### src/rtl/pipe_skid_stage.sv
// pipe_skid_stage: elastic valid/ready pipeline register with a 2-entry skid buffer and flush.
module pipe_skid_stage #(
    parameter int                DATA_W         = 64,
    parameter logic [DATA_W-1:0] BUBBLE_VAL     = '0,
    parameter bit                CLEAR_ON_FLUSH = 1'b1
) (
    input  logic              clk,
    input  logic              rst,
    input  logic              in_valid,
    output logic              in_ready,
    input  logic [DATA_W-1:0] in_data,
    input  logic              flush,
    output logic              out_valid,
    input  logic              out_ready,
    output logic [DATA_W-1:0] out_data,
    output logic [1:0]        occ
);
    logic              main_v_q, main_v_d, skid_v_q, skid_v_d;
    logic [DATA_W-1:0] main_d_q, main_d_d, skid_d_q, skid_d_d;
    logic              acc;
    assign acc = in_valid & ~skid_v_q;
    always_comb begin
        main_v_d = skid_v_q | acc | (main_v_q & ~out_ready);
        skid_v_d = skid_v_q ? ~out_ready : (acc & main_v_q & ~out_ready);
        main_d_d = (skid_v_q & out_ready) ? skid_d_q :
                   (acc & (~main_v_q | out_ready)) ? in_data : main_d_q;
        skid_d_d = (acc & main_v_q & ~out_ready) ? in_data : skid_d_q;
    end
    always_ff @(posedge clk) begin
        if (rst) begin
            main_v_q <= 1'b0;
            skid_v_q <= 1'b0;
            main_d_q <= BUBBLE_VAL;
            skid_d_q <= BUBBLE_VAL;
        end else if (flush) begin
            main_v_q <= 1'b0;
            skid_v_q <= 1'b0;
            main_d_q <= CLEAR_ON_FLUSH ? BUBBLE_VAL : main_d_q;
            skid_d_q <= CLEAR_ON_FLUSH ? BUBBLE_VAL : skid_d_q;
        end else begin
            main_v_q <= main_v_d;
            skid_v_q <= skid_v_d;
            main_d_q <= main_d_d;
            skid_d_q <= skid_d_d;
        end
    end
    assign in_ready  = ~skid_v_q;
    assign out_valid = main_v_q;
    assign out_data  = main_d_q;
    assign occ       = {main_v_q & skid_v_q, main_v_q ^ skid_v_q};
endmodule

### config.mk
export PLATFORM = asap7
export DESIGN_NAME = pipe_skid_stage
export DESIGN_NICKNAME = d
export VERILOG_FILES = /design/src/rtl/pipe_skid_stage.sv
export SDC_FILE = /design/constraint.sdc
export NUM_CORES = 1
export LEC_CHECK = 0
export ABC_AREA = 1
export BUFFER_PORTS_ARGS = -buffer_cell BUFx2_ASAP7_75t_R
export CORE_MARGIN = 1.5
export CORE_UTILIZATION = 40
export CORNER = WC
export DETAILED_ROUTE_END_ITERATION = 10
export GPL_ROUTABILITY_DRIVEN = 0
export SLEW_MARGIN = 10
export SYNTH_ARGS = -nofsm -noshare
export SYNTH_HDL_FRONTEND = slang
export SYNTH_SLANG_ARGS = --single-unit
### constraint.sdc
# times in ps, capacitances in fF
create_clock -name clk -period 350 [get_ports clk]
set_clock_uncertainty 15 [all_clocks]
set_input_delay 17.5 -clock clk [delete_from_list [all_inputs] [get_ports clk]]
set_output_delay 17.5 -clock clk [all_outputs]
set_load 0.5 [all_outputs]
* Word-level counts from Yosys, hierarchy flattened
Index checks and enable logic that the tools add are counted.
** Operators by class
- Muxes and demuxes :: 3
- Bitwise logic cells :: 14
- Reduce and logical (&&, ||, !) cells :: 2
** Operators by type and width (count)
- 64-bit 2-to-1 mux :: 2
- 1-bit AND :: 7
- 1-bit inverter :: 3
- 1-bit OR :: 3
- 2-bit nonzero test :: 1
- 2-bit OR reduction :: 1
- 1-bit 2-to-1 mux :: 1
- 1-bit bitwise XOR :: 1
** Word-level totals
- Flip-flop bits (word level) :: 130
- Input port bits :: 69
- Output and inout bits :: 68
- Word-level logic and storage cells :: 23

* Longest topological paths before layout
Gate-level depths: netlist of run 1.
- Word-level depth :: 5
- Depth in mapped cells :: 8
- Depth with buffers taken out :: 6

* Worst setup path before layout of run 1
No wires, ideal clock.
- Kind :: reg2reg
- Start :: register main_v_q, in the netlist out_valid
- End :: register skid_d_q[18]
- Library setup time :: 29.9 ps
- Arrival time :: 290.9 ps
- Required time :: 305.1 ps
- Path slack :: 14.3 ps
- Stages on the path, launching flop included :: 6
- Path buffers :: 2
- Clock period less this slack :: 335.7 ps
- Path through :: DFFHQNx1 > NOR2x1 > BUFx2 > BUFx2 > AO21x1 > AOI21x1
** Between the ends
- Word-level cells in the longest chain between the ends :: 2
** RTL lines
- start: declaration :: RTL line 18 : logic main_v_q, main_v_d, skid_v_q, skid_v_d;
- start signal: assignment :: RTL line 41 : main_v_q <= main_v_d;
- 1-bit AND (2 in a row) :: RTL line 27 : skid_d_d = (acc & main_v_q & ~out_ready) ? in_data : skid_d_q;
- end signal: assignment :: RTL line 39 : skid_d_q <= CLEAR_ON_FLUSH ? BUBBLE_VAL : skid_d_q;
- end signal: assignment :: RTL line 44 : skid_d_q <= skid_d_d;
- end: declaration :: RTL line 19 : logic [DATA_W-1:0] main_d_q, main_d_d, skid_d_q, skid_d_d;
Every way passes these cells.
A chain may end at the register's enable or synchronous reset.

* Worst setup path in the final report of run 1
- Start :: register skid_v_q
- End :: register main_d_q[50], in the netlist out_data[50]
** Between the ends
- Word-level cells in the longest chain between the ends :: 4
- Elaborated cells on any way between the ends :: 6
- Those cells by class :: mux (1); bitwise (4); reduce/logical (1)
** RTL lines
- start: declaration :: RTL line 18
- start signal: assignment :: RTL line 42 : skid_v_q <= skid_v_d;
- 1-bit inverter :: RTL line 21 : assign acc = in_valid & ~skid_v_q;
- 1-bit AND :: RTL line 21
- 1-bit AND :: RTL line 26 : (acc & (~main_v_q | out_ready)) ? in_data : main_d_q;
- 2-bit nonzero test (no source line)
- end signal: assignment :: RTL line 38 : main_d_q <= CLEAR_ON_FLUSH ? BUBBLE_VAL : main_d_q;
- end signal: assignment :: RTL line 43 : main_d_q <= main_d_d;
- end: declaration :: RTL line 19
Parallel ways exist; a longest one is shown, timed or not.

==> flow_summary.ini, run 1 <==
[floorplanning]
num_rows = 60
coreArea_um2 = 264.2
die_x_um = 19.35
initial_utilization_pct = 40.47
ioPinCount = 137
die_y_um = 19.35
dieArea_um2 = 374.4

[power_and_ir_drop]
power.density_nw_per_um2 = 6311
peakVddDrop_mv = 2.753
p_leak_uw = 1.759

[logic_synthesis]
synth_area_leaders = DFFHQNx1 (35%), OAI21x1 (21%), NOR2x1 (11%)
synth_compound_area_share_pct = 33.37
synthDominantCellAreaShare_pct = 35.45
synth_common_cells = OAI21x1 (192), NOR2x1 (131), DFFHQNx1 (130), INVx1 (67), AOI21x1 (65)
syn-num-nets = 867
ys_seq_elements = 130
synthArstFlopShare_pct = 0
synth_ff_type = DFFHQNx1
synthCells = 798
synthAdderAreaFrac_pct = 0
yosysSeqAreaShare_pct = 35.45
synth_area_leader_cell = DFFHQNx1
synth_xor_area_share_pct = 0.1500
synthSimpleGateAreaFrac_pct = 20.89
syn_avg_cell_area_um2 = 0.1340
yosysMostFrequentCell = OAI21x1
yosysWarnings = 1
ys_types = 21
syn_area_um2 = 106.9
synth_comb_area_leader = compound AO/OA/AOI/OAI gates

[finish]
n_fill_cell = 1430
nets = 1245
utilization_pct = 55.18
antenna_cells = 0
multi_input_area_um2 = 58.41
synthToLayoutAreaGrowth_pct = 36.34
drive_gt1_share_pct = 40.12
regArea_um2 = 37.94

[timing]
report.final.slew_viol_count = 0
max_freq_ghz = 2.469
relSlewSlack_pct = 53.47
post-route-min-period_ps = 405.1
worstMarginPinSlew_ps = 148.9
min_period_over_period_pct = 115.7
hold_viol = 0
holdWs_ps = 3.663
rsz0062_at_grt = yes
finalSetupViolations = 131
setup_slack_ps = -55.09

[detailed_routing]
drt_iter0_markers = 126
route.detailed.drc = 0
vias = 8389
drt-pass1-iter-count = 4
via_per_inst = 6.409
drtAntennaViolNets = 0
wl_um = 2505
wire_per_inst_um = 1.914

[global_routing]
gr-usage-all-layers_pct = 8.294
grt_pass1_wl_um = 4000
grt_max_degree = 46
gr-total-overflow = 0
grt_pass1_vias = 8087

[clock_network]
clock_latency_ps = 123
clkTransAtPathRegs_ps = 23
numCtsBuffers = 17
cts_tree = built
ctsLongestPathBuffers = 2
root_buffer = BUFx4
cts.sinks = 130
cts.htree.levels = 4

[critical_path]
crit_path_end_kind = flip-flop
crit_arrival_ps = 503
crit_path_max_fanout = 22
worst_ep_required_time_ps = 448
crit_type = flip-flop to flip-flop
critPathLaunchType = flip-flop

[place]
port_buffers = 136
dp_hpwl_um = 1639
place_ws_ps = -27.28

[status]
outcome = complete, but fails checks
failed_checks = setup timing

[hold_path]
min_path_type = input port to flip-flop

[flow_run]
drv_cap = 0
-- worst max-delay path, cell delays in order, from the launching register on --
cell and delay [ps]:
DFFHQNx3 126, BUFx3 48, AOI21x1 33, NOR2x2 33, BUFx4f 43, BUFx12f 36
OAI21x1 27, NOR2x1 20
-- timing repair --
item,CTS,global route
setup buffers,5,0
resized for setup,61,2
hold buffers,215,12
gates cloned,8,0
pin swaps,1,1
endpoints found under the hold margin,130,12
setup endpoints to repair,115,132
-- sequential cells by signal, summed over array words and instances, names as in the netlist --
signal,count
skid_d_q,64
out_valid,1
skid_v_q,1
out_data,64
-- logic make-up (layout without fill, tap and decap cells) --
kind of cell	after synthesis	count (layout)
buffers and inverters	145	535
and+or+nand+nor	200	201
AOI/OAI and AO/OA	322	322
DFF	130	130
xor gates and xnor gates	1	1
-- where the power goes --
| part | leakage, uW | internal (uW) | switching (uW) |
|---|---|---|---|
| Combinational | 1.31 | 78.4 | 89.7 |
| Clock | 0.112 | 235 | 154 |
| Sequential | 0.337 | 358 | 2.76 |
-- per-layer routing --
metal | wire length [um] | global-route usage [%] | up-vias | share of wire (%)
M2 | 1010 | 18.82 | 4562 | 40
M4 | 167 | 2.530 | 89 | 6.7
M1 | - | - | 3404 | -
M7 | 0 | 0 | - | 0
M5 | 84 | 2.130 | 0 | 3.4
M6 | 0 | 0 | 0 | 0
M3 | 1241 | 16.83 | 334 | 50
-- through the flow --
step                      total power (uW)  area [um^2]  cells  setup TNS (ps)
after floorplan                      467.6        106.9    798               0
after global placement               504.0        119.7   1037           -1485
after detailed placement             504.2        119.7   1037           -1733
after CTS                            923.2        144.9   1297           -3832
after global routing                 946.1        145.8   1309           -5578
final                                920.0        145.8   1309           -4323
-- final timing paths --
| path | from | to | slack (ps) | depth (start not counted) |
|---|---|---|---|---|
| worst max-delay path | skid_v_q$_SDFF_PP0_ | out_data[50]$_SDFFE_PP0P_ | -55 | 7 |
| worst min-delay path | in_data[32] | skid_d_q[32]$_SDFFE_PP0P_ | 4 | 6 |
| worst max register to register | skid_v_q$_SDFF_PP0_ | out_data[50]$_SDFFE_PP0P_ | -55 | 7 |
| worst min register to register | skid_d_q[22]$_SDFFE_PP0P_ | out_data[22]$_SDFFE_PP0P_ | 80 | 3 |
-- cell usage in the layout (no fill, tap or decap), drive strengths merged --
cell type  instances
AND3               1
AO21              64
NAND3             64
NOR2             133
NAND2              2
AOI21             65
INV               78
OAI21            192
BUF              457
OA21               1
DFFHQN           130
AND2               1
XOR2               1
-- cell type report --
type | instances | share of cell area [%]
Clock buffer | 24 | 3.340
Sequential cell | 130 | 26.02
Clock inverter | 8 | 0.5001
Timing Repair Buffer | 433 | 25.46
Tap cell | 120 | 2.400
Multi-Input combinational cell | 524 | 40.06
Inverter | 70 | 2.210
Power figures use the tool's default switching activity.
==> inputs of run 2 (changes only) <==
--- a/config.mk
+++ b/config.mk
@@ -9,2 +9,3 @@
 export BUFFER_PORTS_ARGS = -buffer_cell BUFx2_ASAP7_75t_R
+export CAP_MARGIN = 10
 export CORE_MARGIN = 1.5
==> constraint.sdc (replaced) <==
# times in ps, capacitances in fF
create_clock -name clk -period 350 [get_ports clk]
set_clock_uncertainty 15 [all_clocks]
set_input_delay 0 -clock clk [delete_from_list [all_inputs] [get_ports clk]]
set_output_delay 0 -clock clk [all_outputs]
set_load 0.5 [all_outputs]
==> flow_summary.ini, run 2 (synthesized netlist as in run 1, its figures left out) <==
[timing]
relSlewSlack_pct = 46.37
rsz0062_at_grt = yes
setup_slack_ps = -66.14
hold_viol = 0
worstMarginPinSlew_ps = 171.6
finalSetupViolations = 70
min_period_over_period_pct = 118.9
post-route-min-period_ps = 416.1
report.final.slew_viol_count = 0
max_freq_ghz = 2.403
fin_tns_setup_ps = -3555

[status]
outcome = complete, but fails checks
failed_checks = setup timing

[hold_path]
min_from = out_ready
hold_depth = 5
min_path_type = input port to flip-flop

[power_and_ir_drop]
p_int_uw = 717.6
peakVddDrop_mv = 3.879
p_comb_share_pct = 19.1
power_frac_clock_pct = 43.4
swShare_pct = 25.40
power.density_nw_per_um2 = 6344
seqPwrFrac_pct = 37.5
netSwitchingPower_uw = 244.9
p_leak_uw = 1.862
finalPower_uw = 964.4

[critical_path]
crit_type = flip-flop to flip-flop
crit_arrival_ps = 500
worstReg2RegStart = skid_v_q$_SDFF_PP0_
crit_path_max_fanout = 8
critPathLaunchType = flip-flop
worst_ep_required_time_ps = 434
worst-r2r-cell-count = 9
crit_path_end_kind = flip-flop
crit_start = skid_v_q$_SDFF_PP0_

[detailed_routing]
vias = 8690
drtAntennaViolNets = 0
dr_wl_m4_um = 180
drt-m2-wl_um = 1022
route.detailed.drc = 0
maxUsedRoutingLayer = M5
drt_iter0_markers = 222
wl_m3_um = 1278
wl_um = 2580
drt-pass1-iter-count = 4
via_per_inst = 6.390
wire_per_inst_um = 1.897

[floorplanning]
die_y_um = 19.35
num_rows = 60
die_x_um = 19.35
dieArea_um2 = 374.4
coreArea_um2 = 264.2
ioPinCount = 137
initial_utilization_pct = 40.47

[clock_network]
numCtsBuffers = 17
root_buffer = BUFx4
ctsLongestPathBuffers = 2
cts.sinks = 130
clock_latency_ps = 124
cts.htree.levels = 4
cts_tree = built
clkTransAtPathRegs_ps = 22

[global_routing]
grt_max_degree = 42
grt_pass1_wl_um = 4114
gr-total-overflow = 0
gr-usage-all-layers_pct = 8.451
grt_pass1_vias = 8310

[place]
port_buffers = 136
place_ws_ps = -28.33
dp_hpwl_um = 1633
dpl.cell_count = 1043

[finish]
synthToLayoutAreaGrowth_pct = 42.17
final_common_cell = BUFx2
layoutNonFillerInstCount = 1360
final_cell_mix = BUFx2 (415), OAI21x1 (192), DFFHQNx1 (129)
antenna_cells = 0
nets = 1296
drive_gt1_share_pct = 45.81
utilization_pct = 57.54

[flow_run]
drv_cap = 0
==> run 2: cell types whose count changed in the layout (fill, tap and decap cells not counted), moves of 2 or more <==
| cell | change |
|---|---|
| BUFx2 | +43 |
| NOR2x1 | -40 |
| NOR2x2 | +40 |
| BUFx3 | +10 |
| BUFx10 | +5 |
| INVx5 | -3 |
| BUFx6f | +2 |
| BUFx8 | -2 |
| INVx6 | -2 |
==> run 2: critical path, stage by stage (launching register included) <==
cell      delay (ps)
DFFHQNx3         112
BUFx6f            38
BUFx3             27
AOI21x1           29
NOR2x2            31
INVx4             29
BUFx12f           35
BUFx12f           32
NOR2x2            19
NOR2x1            17
==> run 2: cell type report <==
class                   count  area [um^2]
inverters                  70        3.208
fillers                  1356        112.2
repair buffers            485        40.81
well taps                 120        3.499
clock buffers              29        5.847
flip-flops and latches    130        37.94
clock inverters             3       0.2187
multi-input cells         523        60.51
==> run 2: per-layer routing <==
metal,vias to the layer above,global-route usage (%)
M1,3505,-
M2,4718,19.29
M3,371,17.13
M4,96,2.341
M5,0,2.324
M6,0,0
M7,-,0
==> run 2: worst paths after layout <==
path / endpoint / slack (ps)
worst max-delay path: out_data[58]$_SDFFE_PP0P_ / -66
worst max register to register: out_data[58]$_SDFFE_PP0P_ / -66
worst min register to register: out_data[14]$_SDFFE_PP0P_ / 81
worst min-delay path: out_valid$_SDFF_PP0_ / 4
==> run 2: power groups by stage <==
stage | Clock [uW] | Combinational [uW] | Sequential (uW)
after detailed placement | 0 | 130 | 373
after floorplan | 0 | 95.0 | 373
after CTS | 423 | 178 | 361
after global routing | 434 | 195 | 362
final | 418 | 185 | 361
after global placement | 0 | 130 | 373
==> run 2: what timing repair did <==
action                     CTS  global route
setup buffers               13             9
setup endpoints to repair   75           125
hold endpoints to repair   130           108
resized for setup           70            37
gates cloned                 4             2
pin swaps                    1            18
hold buffers               220            45
==> run 2: metrics by stage <==
| stage | hold slack [ps] | instance area [um^2] |
|---|---|---|
| after floorplan | 2.985 | 106.9 |
| after global placement | 36.57 | 120.3 |
| after detailed placement | 36.83 | 120.3 |
| after CTS | -56.04 | 147.8 |
| after global routing | 2.987 | 152.0 |
| final | 4.000 | 152.0 |
==> inputs of run 3 (changes only) <==
--- a/config.mk
+++ b/config.mk
@@ -11,3 +11,3 @@
 export CORE_MARGIN = 1.5
-export CORE_UTILIZATION = 40
+export CORE_UTILIZATION = 35
 export CORNER = WC
==> constraint.sdc (replaced) <==
# times in ps, capacitances in fF
create_clock -name clk -period 350 [get_ports clk]
set_clock_uncertainty 15 [all_clocks]
set_input_delay 35 -clock clk [delete_from_list [all_inputs] [get_ports clk]]
set_output_delay 35 -clock clk [all_outputs]
set_load 0.5 [all_outputs]
==> flow_summary.ini, run 3 (synthesized netlist as in run 1, its figures left out) <==
[status]
outcome = complete, but fails checks
failed_checks = setup timing

[hold_path]
min_path_type = input port to flip-flop

[timing]
relSlewSlack_pct = 48.32
rsz0062_at_grt = yes
hold_viol = 0
report.final.slew_viol_count = 0
holdWs_ps = 11.97
post-route-min-period_ps = 411.4
finalSetupViolations = 131
setup_slack_ps = -61.38
max_freq_ghz = 2.431
fin_tns_setup_ps = -4343
worstMarginPinSlew_ps = 165.4
min_period_over_period_pct = 117.5

[detailed_routing]
dr_wl_m4_um = 192
via_per_inst = 6.252
maxUsedRoutingLayer = M5
drtAntennaViolNets = 0
drt_iter0_markers = 154
drt-pass1-iter-count = 4
wl_m3_um = 1167
wl_um = 2437
drt-m2-wl_um = 994
vias = 8096
wire_per_inst_um = 1.882
route.detailed.drc = 0

[finish]
nets = 1223
drive_gt1_share_pct = 39.07
final_common_cell = BUFx2
antenna_cells = 0
final_cell_mix = BUFx2 (358), OAI21x1 (192), NOR2x1 (131)
synthToLayoutAreaGrowth_pct = 33.46
utilization_pct = 47.35
layoutNonFillerInstCount = 1295

[clock_network]
cts.htree.levels = 4
cts.sinks = 130
clkTransAtPathRegs_ps = 23
ctsLongestPathBuffers = 2
cts_tree = built
numCtsBuffers = 17
root_buffer = BUFx4
clock_latency_ps = 125

[power_and_ir_drop]
netSwitchingPower_uw = 250.8
p_comb_share_pct = 17.5
swShare_pct = 27.21
seqPwrFrac_pct = 39.2
p_leak_uw = 1.687
power.density_nw_per_um2 = 6458
peakVddDrop_mv = 2.829
p_int_uw = 669.2
power_frac_clock_pct = 43.4

[critical_path]
critPathLaunchType = flip-flop
crit_path_max_fanout = 19
crit_path_end_kind = flip-flop
worst_ep_required_time_ps = 435
crit_arrival_ps = 497
crit_type = flip-flop to flip-flop

[global_routing]
grt_pass1_vias = 7848
gr-total-overflow = 0
grt_max_degree = 32
gr-usage-all-layers_pct = 7.268
grt_pass1_wl_um = 3906

[floorplanning]
initial_utilization_pct = 35.48
dieArea_um2 = 419.3
coreArea_um2 = 301.4
die_y_um = 20.48
die_x_um = 20.48
num_rows = 64
ioPinCount = 137

[place]
dpl.cell_count = 1054
dp_hpwl_um = 1715
port_buffers = 136

[flow_run]
drv_cap = 0
-- run 3: final timing paths --
| kind | from | to | slack, ps | cells past startpoint |
|---|---|---|---|---|
| min | out_ready | skid_v_q$_SDFF_PP0_ | 12 | 5 |
| min reg2reg | skid_d_q[63]$_SDFFE_PP0P_ | out_data[63]$_SDFFE_PP0P_ | 80 | 3 |
| max reg2reg | skid_v_q$_SDFF_PP0_ | out_data[8]$_SDFFE_PP0P_ | -61 | 7 |
| max | skid_v_q$_SDFF_PP0_ | out_data[8]$_SDFFE_PP0P_ | -61 | 7 |
-- run 3: cell type report --
type,count,area (um^2)
clock buffers,22,4.768
clock inverters,10,1.210
fillers,1507,158.7
inverters,70,3.222
multi-input cells,523,58.23
flip-flops and latches,130,37.94
well taps,128,3.732
repair buffers,412,33.61
-- run 3: power by group through the flow --
stage	clock network (uW)	registers, uW	logic, uW
2_1_floorplan	0	373	95.0
3_3_place_gp	0	373	131
3_5_place_dp	0	373	131
4_1_cts	406	361	163
5_1_grt	419	361	170
6_report	400	361	161
-- run 3: metal layers --
metal	track usage [%]	vias to the layer above
M1	-	3359
M2	16.45	4363
M3	14.47	293
M4	2.506	81
M5	1.945	0
M6	0	0
M7	0	-
-- run 3: worst max-delay path, cell delays in order (launching register included) --
cell and delay [ps]:
DFFHQNx3 116, BUFx2 52, AOI21x1 33, NOR2x2 39, INVx4 28, BUFx10 46
NOR2x1 29, NOR2x1 17
-- run 3: what timing repair did --
item / CTS / global route
endpoints found under the setup margin: 103 / 132
hold buffers: 199 / 0
pin swaps: 1 / 1
gates resized for setup: 18 / 6
cloned: 1 / 0
setup buffers: 7 / 2
endpoints found under the hold margin: 130 / 0
-- run 3: metrics by stage --
step	worst slack, ps	total power (uW)	cell area [um^2]
after CTS	-56.82	929.7	142.4
after global routing	-66.95	950.9	142.7
after detailed placement	-21.36	503.9	120.5
after global placement	-17.11	503.6	120.5
final	-61.38	921.7	142.7
after floorplan	14.25	467.6	106.9
